File: src/rtl/ika2151_acc_pkg.sv
// rtl/ika2151_acc_pkg.sv - shared constants and float pair type for the output accumulator
package ika2151_acc_pkg;
  localparam int         ACC_WIDTH_DEF  = 20;
  localparam logic [4:0] NOISE_SLOT_DEF = 5'd31;
  localparam logic [4:0] FRAME_END_SLOT = 5'd31;
  localparam int         SAT_MAX        = 32767;
  localparam int         SAT_MIN        = -32768;
  localparam int         EXP_W          = 3;
  localparam int         MAN_W          = 10;

  typedef struct packed {
    logic [EXP_W-1:0]        fexp;
    logic signed [MAN_W-1:0] fman;
  } fp_t;
endpackage

File: src/rtl/ika2151_acc_if.sv
// rtl/ika2151_acc_if.sv - slot sample inputs and latched sample outputs of the accumulator
interface ika2151_acc_if;
  logic [4:0]         i_SLOT;
  logic signed [13:0] i_OP_OUT;
  logic               i_OP_IS_CARRIER;
  logic [1:0]         i_CH_RL;
  logic               i_NE;
  logic signed [13:0] i_ACC_NOISE;
  logic signed [15:0] o_L;
  logic signed [15:0] o_R;
  logic [2:0]         o_L_EXP;
  logic signed [9:0]  o_L_MAN;
  logic [2:0]         o_R_EXP;
  logic signed [9:0]  o_R_MAN;
  logic               o_SAMPLE_VALID;

  modport master (
    output i_SLOT, i_OP_OUT, i_OP_IS_CARRIER, i_CH_RL, i_NE, i_ACC_NOISE,
    input  o_L, o_R, o_L_EXP, o_L_MAN, o_R_EXP, o_R_MAN, o_SAMPLE_VALID
  );
  modport slave (
    input  i_SLOT, i_OP_OUT, i_OP_IS_CARRIER, i_CH_RL, i_NE, i_ACC_NOISE,
    output o_L, o_R, o_L_EXP, o_L_MAN, o_R_EXP, o_R_MAN, o_SAMPLE_VALID
  );
endinterface

File: src/rtl/ika2151_acc_fpconv.sv
// rtl/ika2151_acc_fpconv.sv - 16-bit signed sample to 3-bit exponent / 10-bit mantissa encoder
module ika2151_acc_fpconv
  import ika2151_acc_pkg::*;
(
  input  logic signed [15:0] i_V,
  output fp_t                o_FP
);
  logic [2:0] w_n;
  logic       w_run;
  logic [2:0] w_exp;

  always_comb begin
    w_n   = 3'd0;
    w_run = 1'b1;
    // leading sign-copy run below the sign bit, limited to six bits
    for (int i = 14; i >= 9; i--) begin
      if (w_run && (i_V[i] == i_V[15])) w_n = w_n + 3'd1;
      else                               w_run = 1'b0;
    end
    w_exp     = 3'd7 - w_n;
    o_FP.fexp = w_exp;
    o_FP.fman = MAN_W'(i_V >>> (w_exp - 3'd1));
  end
endmodule

File: src/rtl/ika2151_acc.sv
// rtl/ika2151_acc.sv - per-frame L/R carrier accumulation with noise substitution, saturation and float output
module ika2151_acc
  import ika2151_acc_pkg::*;
#(
  parameter int         ACC_WIDTH  = ACC_WIDTH_DEF,
  parameter logic [4:0] NOISE_SLOT = NOISE_SLOT_DEF
) (
  input  logic         i_EMUCLK,
  input  logic         i_MRST,
  input  logic         i_phi1_NCEN_n,
  ika2151_acc_if.slave bus
);
  localparam logic signed [ACC_WIDTH-1:0] L_MAX = ACC_WIDTH'(SAT_MAX);
  localparam logic signed [ACC_WIDTH-1:0] L_MIN = ACC_WIDTH'(SAT_MIN);

  logic signed [ACC_WIDTH-1:0] r_acc_l, r_acc_r;
  logic signed [ACC_WIDTH-1:0] w_src_ext, w_term_l, w_term_r, w_sum_l, w_sum_r;
  logic signed [13:0]          w_src;
  logic signed [15:0]          w_sat_l, w_sat_r;
  fp_t                         w_fp_l, w_fp_r;
  logic                        r_armed;
  logic                        w_tick, w_restart, w_frame_end;

  function automatic logic signed [15:0] f_sat(input logic signed [ACC_WIDTH-1:0] v);
    if (v > L_MAX)      return 16'sh7FFF;
    else if (v < L_MIN) return 16'sh8000;
    else                return v[15:0];
  endfunction

  assign w_tick      = ~i_phi1_NCEN_n;
  assign w_restart   = (bus.i_SLOT == 5'd0);
  assign w_frame_end = (bus.i_SLOT == FRAME_END_SLOT);

  assign w_src     = (bus.i_NE && (bus.i_SLOT == NOISE_SLOT)) ? bus.i_ACC_NOISE : bus.i_OP_OUT;
  assign w_src_ext = {{(ACC_WIDTH-14){w_src[13]}}, w_src};
  assign w_term_l  = (bus.i_OP_IS_CARRIER && bus.i_CH_RL[0]) ? w_src_ext : '0;
  assign w_term_r  = (bus.i_OP_IS_CARRIER && bus.i_CH_RL[1]) ? w_src_ext : '0;
  assign w_sum_l   = w_restart ? w_term_l : r_acc_l + w_term_l;
  assign w_sum_r   = w_restart ? w_term_r : r_acc_r + w_term_r;
  assign w_sat_l   = f_sat(w_sum_l);
  assign w_sat_r   = f_sat(w_sum_r);

  ika2151_acc_fpconv u_fp_l (.i_V(w_sat_l), .o_FP(w_fp_l));
  ika2151_acc_fpconv u_fp_r (.i_V(w_sat_r), .o_FP(w_fp_r));

  // r_armed blocks latching a frame end until a slot 0 has been seen since reset
  always_ff @(posedge i_EMUCLK or posedge i_MRST) begin
    if (i_MRST) begin
      r_acc_l            <= '0;
      r_acc_r            <= '0;
      r_armed            <= 1'b0;
      bus.o_L            <= '0;
      bus.o_R            <= '0;
      bus.o_L_EXP        <= '0;
      bus.o_L_MAN        <= '0;
      bus.o_R_EXP        <= '0;
      bus.o_R_MAN        <= '0;
      bus.o_SAMPLE_VALID <= 1'b0;
    end else if (w_tick) begin
      r_acc_l            <= w_sum_l;
      r_acc_r            <= w_sum_r;
      bus.o_SAMPLE_VALID <= 1'b0;
      if (w_restart) r_armed <= 1'b1;
      if (w_frame_end && r_armed) begin
        bus.o_L            <= w_sat_l;
        bus.o_R            <= w_sat_r;
        bus.o_L_EXP        <= w_fp_l.fexp;
        bus.o_L_MAN        <= w_fp_l.fman;
        bus.o_R_EXP        <= w_fp_r.fexp;
        bus.o_R_MAN        <= w_fp_r.fman;
        bus.o_SAMPLE_VALID <= 1'b1;
      end
    end
  end
endmodule
File: src/flat_wrapper.sv
// flat-port wrapper written by rule: the top's interface ports become plain ports
module ika2151_acc_flat import ika2151_acc_pkg::*;
#(
  parameter int         ACC_WIDTH  = ACC_WIDTH_DEF,
  parameter logic [4:0] NOISE_SLOT = NOISE_SLOT_DEF
)
  (i_EMUCLK, i_MRST, i_phi1_NCEN_n, bus_i_SLOT, bus_i_OP_OUT, bus_i_OP_IS_CARRIER, bus_i_CH_RL, bus_i_NE, bus_i_ACC_NOISE, bus_o_L, bus_o_R, bus_o_L_EXP, bus_o_L_MAN, bus_o_R_EXP, bus_o_R_MAN, bus_o_SAMPLE_VALID);
  ika2151_acc_if bus_i ();
  input  logic i_EMUCLK;
  input  logic i_MRST;
  input  logic i_phi1_NCEN_n;
  input wire logic [$bits(bus_i.i_SLOT)-1:0] bus_i_SLOT;
  input wire logic [$bits(bus_i.i_OP_OUT)-1:0] bus_i_OP_OUT;
  input wire logic [$bits(bus_i.i_OP_IS_CARRIER)-1:0] bus_i_OP_IS_CARRIER;
  input wire logic [$bits(bus_i.i_CH_RL)-1:0] bus_i_CH_RL;
  input wire logic [$bits(bus_i.i_NE)-1:0] bus_i_NE;
  input wire logic [$bits(bus_i.i_ACC_NOISE)-1:0] bus_i_ACC_NOISE;
  output wire logic [$bits(bus_i.o_L)-1:0] bus_o_L;
  output wire logic [$bits(bus_i.o_R)-1:0] bus_o_R;
  output wire logic [$bits(bus_i.o_L_EXP)-1:0] bus_o_L_EXP;
  output wire logic [$bits(bus_i.o_L_MAN)-1:0] bus_o_L_MAN;
  output wire logic [$bits(bus_i.o_R_EXP)-1:0] bus_o_R_EXP;
  output wire logic [$bits(bus_i.o_R_MAN)-1:0] bus_o_R_MAN;
  output wire logic [$bits(bus_i.o_SAMPLE_VALID)-1:0] bus_o_SAMPLE_VALID;
  assign bus_i.i_SLOT = bus_i_SLOT;
  assign bus_i.i_OP_OUT = bus_i_OP_OUT;
  assign bus_i.i_OP_IS_CARRIER = bus_i_OP_IS_CARRIER;
  assign bus_i.i_CH_RL = bus_i_CH_RL;
  assign bus_i.i_NE = bus_i_NE;
  assign bus_i.i_ACC_NOISE = bus_i_ACC_NOISE;
  assign bus_o_L = bus_i.o_L;
  assign bus_o_R = bus_i.o_R;
  assign bus_o_L_EXP = bus_i.o_L_EXP;
  assign bus_o_L_MAN = bus_i.o_L_MAN;
  assign bus_o_R_EXP = bus_i.o_R_EXP;
  assign bus_o_R_MAN = bus_i.o_R_MAN;
  assign bus_o_SAMPLE_VALID = bus_i.o_SAMPLE_VALID;
  ika2151_acc #(.ACC_WIDTH(ACC_WIDTH), .NOISE_SLOT(NOISE_SLOT)) u_core (.i_EMUCLK(i_EMUCLK), .i_MRST(i_MRST), .i_phi1_NCEN_n(i_phi1_NCEN_n), .bus(bus_i));
endmodule
File: config.mk
export PLATFORM = asap7
export DESIGN_NAME = ika2151_acc_flat
export DESIGN_NICKNAME = d
export VERILOG_FILES = /design/src/rtl/ika2151_acc_pkg.sv /design/src/rtl/ika2151_acc_if.sv /design/src/rtl/ika2151_acc_fpconv.sv /design/src/rtl/ika2151_acc.sv /design/src/flat_wrapper.sv
export SDC_FILE = /design/constraint.sdc
export NUM_CORES = 1
export LEC_CHECK = 0
export BUFFER_PORTS_ARGS = -buffer_cell BUFx2_ASAP7_75t_R
export CORE_AREA = 1.5 1.5 18.6 18.8
export CORNER = TC
export CTS_CLUSTER_DIAMETER = 50
export DETAILED_ROUTE_END_ITERATION = 16
export DIE_AREA = 0 0 20.1 20.3
export HOLD_SLACK_MARGIN = 15.0
export PLACE_DENSITY = 0.78
export SETUP_SLACK_MARGIN = 15.0
export SYNTH_ARGS = -nofsm -noshare
export SYNTH_HDL_FRONTEND = slang
export SYNTH_SLANG_ARGS = --single-unit
File: constraint.sdc
# times in ps, capacitances in fF
create_clock -name i_EMUCLK -period 1000 [get_ports i_EMUCLK]
set_input_delay 150 -clock i_EMUCLK [delete_from_list [all_inputs] [get_ports i_EMUCLK]]
set_output_delay 150 -clock i_EMUCLK [all_outputs]
set_load 5 [all_outputs]
=== Yosys cells after proc, flatten, opt, wreduce, memory -nomap -nowiden ===
Index checks and enable logic that the tools add are counted.

* Bits in registers: 100
* Input bits: 40
* Output and inout bits: 59
* Word-level logic and storage cells: 95

* Add/sub/neg operators: 16
* Order comparisons: 4
* Equal/unequal tests: 13
* Shifts and indexed selects: 2
* Muxes and demuxes: 32
* Bitwise logic cells: 1
* Reduce and logical (&&, ||, !) cells: 17

{| class="wikitable"
|+ Operator list
! operator !! count
|-
| $mux W20 || 4
|-
| $mux W16 || 4
|-
| $add A20 B20 Y20 || 2
|-
| $gt A20 B16 Y1 const B || 2
|-
| $lt A20 B16 Y1 const B || 2
|-
| $sshr A16 B3 Y10 || 2
|-
| $add A3 B1 Y3 const B || 8
|-
| $mux W3 || 8
|-
| $logic_and A1 B1 Y1 || 14
|-
| $mux W14 || 1
|-
| $mux W1 || 13
|-
| $eq A1 B1 Y1 || 12
|-
| $sub A3 B1 Y3 const B || 2
|-
| $sub A3 B3 Y3 const A || 2
|-
| $eq A5 B5 Y1 const B || 1
|-
| $logic_not A5 Y1 || 1
|-
| $add A1 B1 Y2 const B || 2
|-
| $mux W2 || 2
|-
| $reduce_and A2 Y1 || 2
|-
| $not A1 Y1 || 1
|}

=== Logic depth before layout (Yosys ltp) ===
* Depth in word-level cells: 24
* Gate-level depth with buffers: 24
* Depth with buffers taken out: 20

=== Cells and area by module ===
From an unflattened synthesis, not the netlist that was laid out.

* Cell total of the unflattened synthesis: 1,325
* Area, all modules: 161.561 um2

{| class="wikitable"
|+ Modules (own cells, without submodules)
! module !! instances !! cells each !! area each (um2) !! sequential area each (um2)
|-
| ika2151_acc || 1 || 1,111 || 139.633 || 37.908
|-
| ika2151_acc_fpconv || 2 || 107 || 10.964 || 0.000
|}

=== Worst setup path after synthesis ===
No wires, ideal clock.

* Kind: input-to-reg
* Start point: in bus_i_SLOT[0]
* End point: reg, netlist name u_core.bus.o_L_MAN[7]
* Library setup time: 19.1 ps
* Data arrival time: 851.5 ps
* Required time: 980.9 ps
* Path slack: 129.4 ps
* Stages on the path: 24
* Buffers on the path: 4
* Cell sequence: AND5x2 > BUFx6f > BUFx3 > AND3x1 > OAI21x1 > FAx1 > INVx1 > AO31x2 > AO31x2 > AO21x1 > AO21x1 > AND5x1 > OR4x1 > OA211x2 > OR4x2 > NAND2x2 > AO32x1 > BUFx3 > AO31x2 > OR2x2 > BUFx3 > AND2x2 > OA211x2 > OA31x2

* Word-level cells in the longest chain between the ends: 24
* Elaborated cells on any way between the ends: 43
* Classes of those cells: add/sub (8); order compare (2); eq/ne (7); shift (1); mux (16); reduce/logical (9)

{| class="wikitable"
|+ Ends and longest elaborated chain
! what !! line !! text
|-
| start, declared || flat_wrapper.sv:12 || <nowiki>input wire logic [$bits(bus_i.i_SLOT)-1:0] bus_i_SLOT;</nowiki>
|-
| $eq A5 B5 Y1 || ika2151_acc.sv:32, ika2151_acc.sv:34 ||
|-
| $logic_and A1 B1 Y1 || ika2151_acc.sv:34 || <nowiki>assign w_src = (bus.i_NE && (bus.i_SLOT == NOISE_SLOT)) ? bus.i_ACC_NOISE : bus.i_OP_OUT;</nowiki>
|-
| $mux W14 || ika2151_acc.sv:34 ||
|-
| $mux W20 || ika2151_acc.sv:36 || <nowiki>assign w_term_l = (bus.i_OP_IS_CARRIER && bus.i_CH_RL[0]) ? w_src_ext : '0;</nowiki>
|-
| $add A20 B20 Y20 || ika2151_acc.sv:38 || <nowiki>assign w_sum_l = w_restart ? w_term_l : r_acc_l + w_term_l;</nowiki>
|-
| $mux W20 || ika2151_acc.sv:38 ||
|-
| $lt A20 B16 Y1 || ika2151_acc.sv:26 || <nowiki>else if (v < L_MIN) return 16'sh8000;</nowiki>
|-
| $mux W16 || ika2151_acc.sv:26 ||
|-
| [... 8 more ...] || n/a ||
|-
| $mux W3 / $mux W1 (equally long branches) || ika2151_acc_fpconv.sv:17 || <nowiki>if (w_run && (i_V[i] == i_V[15])) w_n = w_n + 3'd1;</nowiki>
|-
| $add A3 B1 Y3 / $logic_and A1 B1 Y1 (equally long branches) || ika2151_acc_fpconv.sv:17 ||
|-
| $mux W3 / $mux W1 (equally long branches) || ika2151_acc_fpconv.sv:17 ||
|-
| $add A3 B1 Y3 / $logic_and A1 B1 Y1 (equally long branches) || ika2151_acc_fpconv.sv:17 ||
|-
| $mux W3 || ika2151_acc_fpconv.sv:17 ||
|-
| $sub A3 B3 Y3 || ika2151_acc_fpconv.sv:20 || <nowiki>w_exp = 3'd7 - w_n;</nowiki>
|-
| $sub A3 B1 Y3 || ika2151_acc_fpconv.sv:22 || <nowiki>o_FP.fman = MAN_W'(i_V >>> (w_exp - 3'd1));</nowiki>
|-
| $sshr A16 B3 Y10 || ika2151_acc_fpconv.sv:22 ||
|}

Parallel ways exist; a longest one is shown, timed or not.
A chain may end at the register's enable or synchronous reset.

=== Worst setup path in the final report ===
* Start point: in bus_i_SLOT[0]
* End point: reg, netlist name u_core.bus.o_L_MAN[8]

* Word-level cells in the longest chain between the ends: 24
* Elaborated cells on any way between the ends: 43
* Classes of those cells: add/sub (8); order compare (2); eq/ne (7); shift (1); mux (16); reduce/logical (9)

{| class="wikitable"
|+ Ends and longest elaborated chain
! what !! line
|-
| $eq A5 B5 Y1 || ika2151_acc.sv:32, ika2151_acc.sv:34
|-
| $logic_and A1 B1 Y1 || ika2151_acc.sv:34
|-
| $mux W14 || ika2151_acc.sv:34
|-
| $mux W20 || ika2151_acc.sv:36
|-
| $add A20 B20 Y20 || ika2151_acc.sv:38
|-
| $mux W20 || ika2151_acc.sv:38
|-
| $lt A20 B16 Y1 || ika2151_acc.sv:26
|-
| $mux W16 || ika2151_acc.sv:26
|-
| [... 8 more ...] || n/a
|-
| $mux W3 / $mux W1 (equally long branches) || ika2151_acc_fpconv.sv:17
|-
| $add A3 B1 Y3 / $logic_and A1 B1 Y1 (equally long branches) || ika2151_acc_fpconv.sv:17
|-
| $mux W3 / $mux W1 (equally long branches) || ika2151_acc_fpconv.sv:17
|-
| $add A3 B1 Y3 / $logic_and A1 B1 Y1 (equally long branches) || ika2151_acc_fpconv.sv:17
|-
| $mux W3 || ika2151_acc_fpconv.sv:17
|-
| $sub A3 B3 Y3 || ika2151_acc_fpconv.sv:20
|-
| $sub A3 B1 Y3 || ika2151_acc_fpconv.sv:22
|-
| $sshr A16 B3 Y10 || ika2151_acc_fpconv.sv:22
|}

Parallel ways exist; a longest one is shown, timed or not.

==> run_results.csv <==
group,metric,value,unit
placement,routabilityCongestion,0.610,
detailed_routing,wl_m2,1500,um
grt,grt_pass1_vias,11520,
floorplanning,rows,63,
clocking,cts_max_level,3,
finish,regArea,37.1,um^2
synth,async_flop_share,100,%
floorplanning,core-area,290,um^2
synth,ys_top_cells_by_area,"DFFASRHQNx1 (22%), AO21x1 (8.0%), OA21x2 (7.2%), XNOR2x2 (5.5%), NAND3x1 (5.2%)",
synth,yosysWarnings,1,
placement,dp_slack,49.5,ps
setup_path,timing.rr.end,"u_core.bus.o_L_MAN[8]$_DFFE_PP0P_",
sta,timing.fmax,1130,MHz
clocking,clock-root-buffer,"BUFx4",
synth,yosysSeqAreaShare,22.3,%
finish,multi_input_area,117,um^2
synth,yosysMostFrequentCell,"AO21x1",
synth,yosys-top-cells-count,"AO21x1 (153), INVx1 (125), OA21x2 (118)",
floorplanning,initial_utilization,57.3,%
finish,fin_nets,1558,
min_path,hold_class,"reg2reg",
finish,n_antenna_cell,0,
sta,hold_viol_final,0,
sta,clock_skew,6.36,ps
grt,grt_max_degree,77,
setup_path,cp-start-kind,"input pin",
synth,yosysTopAreaCellShare,22.3,%
detailed_routing,drc,0,
detailed_routing,finalWirelength,3730,um
setup_path,timing.rr.start,"u_core.r_acc_l[0]$_DFFE_PP0N_",
clocking,ctsResizeCount,0,
power_and_ir_drop,p_total,1.05,mW
detailed_routing,drt-initial-drc-count,468,
synth,postSynthAreaPerCell,0.121,um^2
detailed_routing,ant_nets,0,
finish,area_growth_syn_to_layout,7.26,%
clocking,ctsHoldBuffers,0,
clocking,postCtsSetupBuffers,0,
grt,grtUsageTotal,10.7,%
setup_path,worstPathArrival,933,ps
power_and_ir_drop,ir_drop,2050,uV
floorplanning,dieWidth,20.1,um
sta,period_share,88.7,%
grt,grt_pass1_wl,5900,um
placement,port_buffers,98,
finish,fin_util,61.5,%
synth,yosysTopAreaCell,"DFFASRHQNx1",
min_path,holdPathEnd,"u_core.bus.o_L_MAN[8]$_DFFE_PP0P_",
finish,layout-drive-gt1-share,34.0,%
clocking,cts_buffer_depth,2,
setup_path,worst_setup_path_end_kind,"flop",
detailed_routing,firstDrtPassIters,4,
floorplanning,ios,99,
floorplanning,die_area,408,um^2
detailed_routing,routedWlPerCell,2.26,um
clocking,insertion_delay,69,ps
setup_path,ff2ff_setup_slack,228,ps
sta,setup_slack,113,ps
setup_path,required,1045,ps
clocking,cts_tree,"done",
finish,fillers,1557,
setup_path,rr_worst_depth,21,
placement,placed_cells_incl_taps,1632,
run_status,status,"finished, final reports clean",
placement,dp_hpwl,2980,um
sta,fin_crit,887,ps
clocking,clock_sinks,98,
synth,syn_area,166,um^2
clocking,cts_buffers,9,
min_path,hold_depth,1,
detailed_routing,vias_per_cell,8.12,
synth,ys_ff_latch,98,
clocking,clk_pin_slew,28,ps
detailed_routing,m4_length,484,um
finish,final-instance-count-excl-fill,1648,
power_and_ir_drop,leakagePower,136,nW
setup_path,worst-path-max-fanout,35,
min_path,min-delay-start,"u_core.bus.o_L_MAN[8]$_DFFE_PP0P_",
sta,rsz0062_at_grt,"no",
detailed_routing,vias,13384,
synth,synthCells,1376,
grt,grt_overflow,0,
sta,setup_viol,0,
sta,slew_violations,0,
synth,synth_top_flop_cell,"DFFASRHQNx1",
sta,worstMarginPinSlew,249,ps
detailed_routing,wl_m3,1700,um
synth,ys_types,49,
sta,tns,0,ps
job,drv_cap,0,
floorplanning,die_y,20.3,um
power_and_ir_drop,powerDensity,5900,mW/mm^2
sta,relSlewSlack,22.1,%
setup_path,worstSetupPathType,"in2reg",
==> routing by layer <==
metal	GRT usage (%)	vias to the layer above	share of wire, %
M1	-	5091	-
M5	1.19	0	1.1
M6	0	0	0
M4	2.59	44	13
M3	20.0	949	46
M7	0	-	0
M2	28.6	7300	40
==> power by group <==
group | leakage (nW) | switching [mW] | internal (mW)
sequential | 17.6 | 0.0501 | 0.161
combinational | 117 | 0.413 | 0.366
clock | 1.76 | 0.0410 | 0.0210
==> critical path, stage by stage <==
cell and delay (ps):
BUFx2 16, AND5x2 62, BUFx6f 48, AND4x2 51
NOR3x1 29, OR4x1 58, OR5x1 48, AO21x1 30
AND5x1 29, OR4x1 42, OA211x2 41, OR4x2 58
OR4x1 44, OAI21x1 16, OA31x2 62, BUFx3 45
NAND2x1 18, AND3x1 24, OR3x1 33, AOI22x1 15
==> final cells by class <==
type,instances,area share [%]
tap,126,2.06
tie,98,2.40
clock inverter,5,0.376
timing repair buffer,123,5.33
inverter,125,3.08
multi-input combinational,1062,65.3
sequential,98,20.8
clock buffer,11,0.596
==> flip-flops by register name, summed over array words and instances (netlist names) <==
name and cells:
u_core.r_armed 1, u_core.bus.o_SAMPLE_VALID 1, u_core.bus.o_R 15, u_core.bus.o_R_EXP 3, u_core.r_acc_l 20, u_core.r_acc_r 20, u_core.bus.o_L_MAN 10, u_core.bus.o_L_EXP 3
u_core.bus.o_L 15, u_core.bus.o_R_MAN 10
==> cell usage in the layout (no fill, tap or decap), types with 3 or more instances in the layout <==
cell,Yosys,layout
AND2x2,77,77
AND3x1,85,85
AND4x1,26,26
AND4x2,4,4
AND5x1,7,7
AO211x2,9,9
AO21x1,153,153
AO221x1,8,8
AO31x2,7,7
AO32x1,14,14
AOI211x1,10,10
AOI21x1,54,54
AOI221x1,4,4
AOI22x1,6,6
BUFx2,73,100
BUFx3,11,22
BUFx4,1,9
BUFx6f,5,3
DFFASRHQNx1,98,98
INVx1,125,124
MAJx2,5,5
NAND2x1,72,72
NAND3x1,54,54
NOR2x1,59,59
NOR3x1,14,14
OA211x2,34,34
OA21x2,118,118
OA222x2,6,6
OA22x2,6,6
OA31x2,6,6
OAI21x1,37,37
OAI22x1,4,4
OR2x2,37,37
OR3x1,56,56
OR4x1,15,15
OR5x1,3,3
TIEHIx1,1,98
XNOR2x2,57,57
==> stage by stage <==
step / area, um^2 / hold WS (ps)
3_5_place_dp: 177 / 58.0
5_1_grt: 178 / 59.9
3_3_place_gp: 177 / 57.4
2_1_floorplan: 171 / 55.2
6_report: 178 / 56.4
4_1_cts: 178 / 56.9
==> kinds of logic after synthesis <==
kind of cell	count (synthesis)	share of synthesized area (%)
AO/OA/AOI/OAI	485	33.2
XOR/XNOR	59	5.69
adder cells (fa/ha/maj)	6	0.517
buffers and inverters	215	7.56
flip-flops	98	22.3
other	1	0.0263
AND/OR/NAND/NOR	512	30.7
==> worst max-delay path by stage <==
stage                  startpoint                           endpoint  slack (ps)  cells past startpoint
finish              bus_i_SLOT[0]  u_core.bus.o_L_MAN[8]$_DFFE_PP0P_         113                     20
global route        bus_i_SLOT[0]  u_core.bus.o_L_MAN[8]$_DFFE_PP0P_          97                     20
global placement    bus_i_SLOT[0]  u_core.bus.o_L_MAN[8]$_DFFE_PP0P_          61                     20
floorplan           bus_i_SLOT[0]  u_core.bus.o_L_MAN[7]$_DFFE_PP0P_         129                     24
detailed placement  bus_i_SLOT[0]  u_core.bus.o_R_MAN[5]$_DFFE_PP0P_          50                     20
CTS                 bus_i_SLOT[0]  u_core.bus.o_L_MAN[8]$_DFFE_PP0P_         121                     20
No activity file was read; power rests on OpenSTA's default activity.
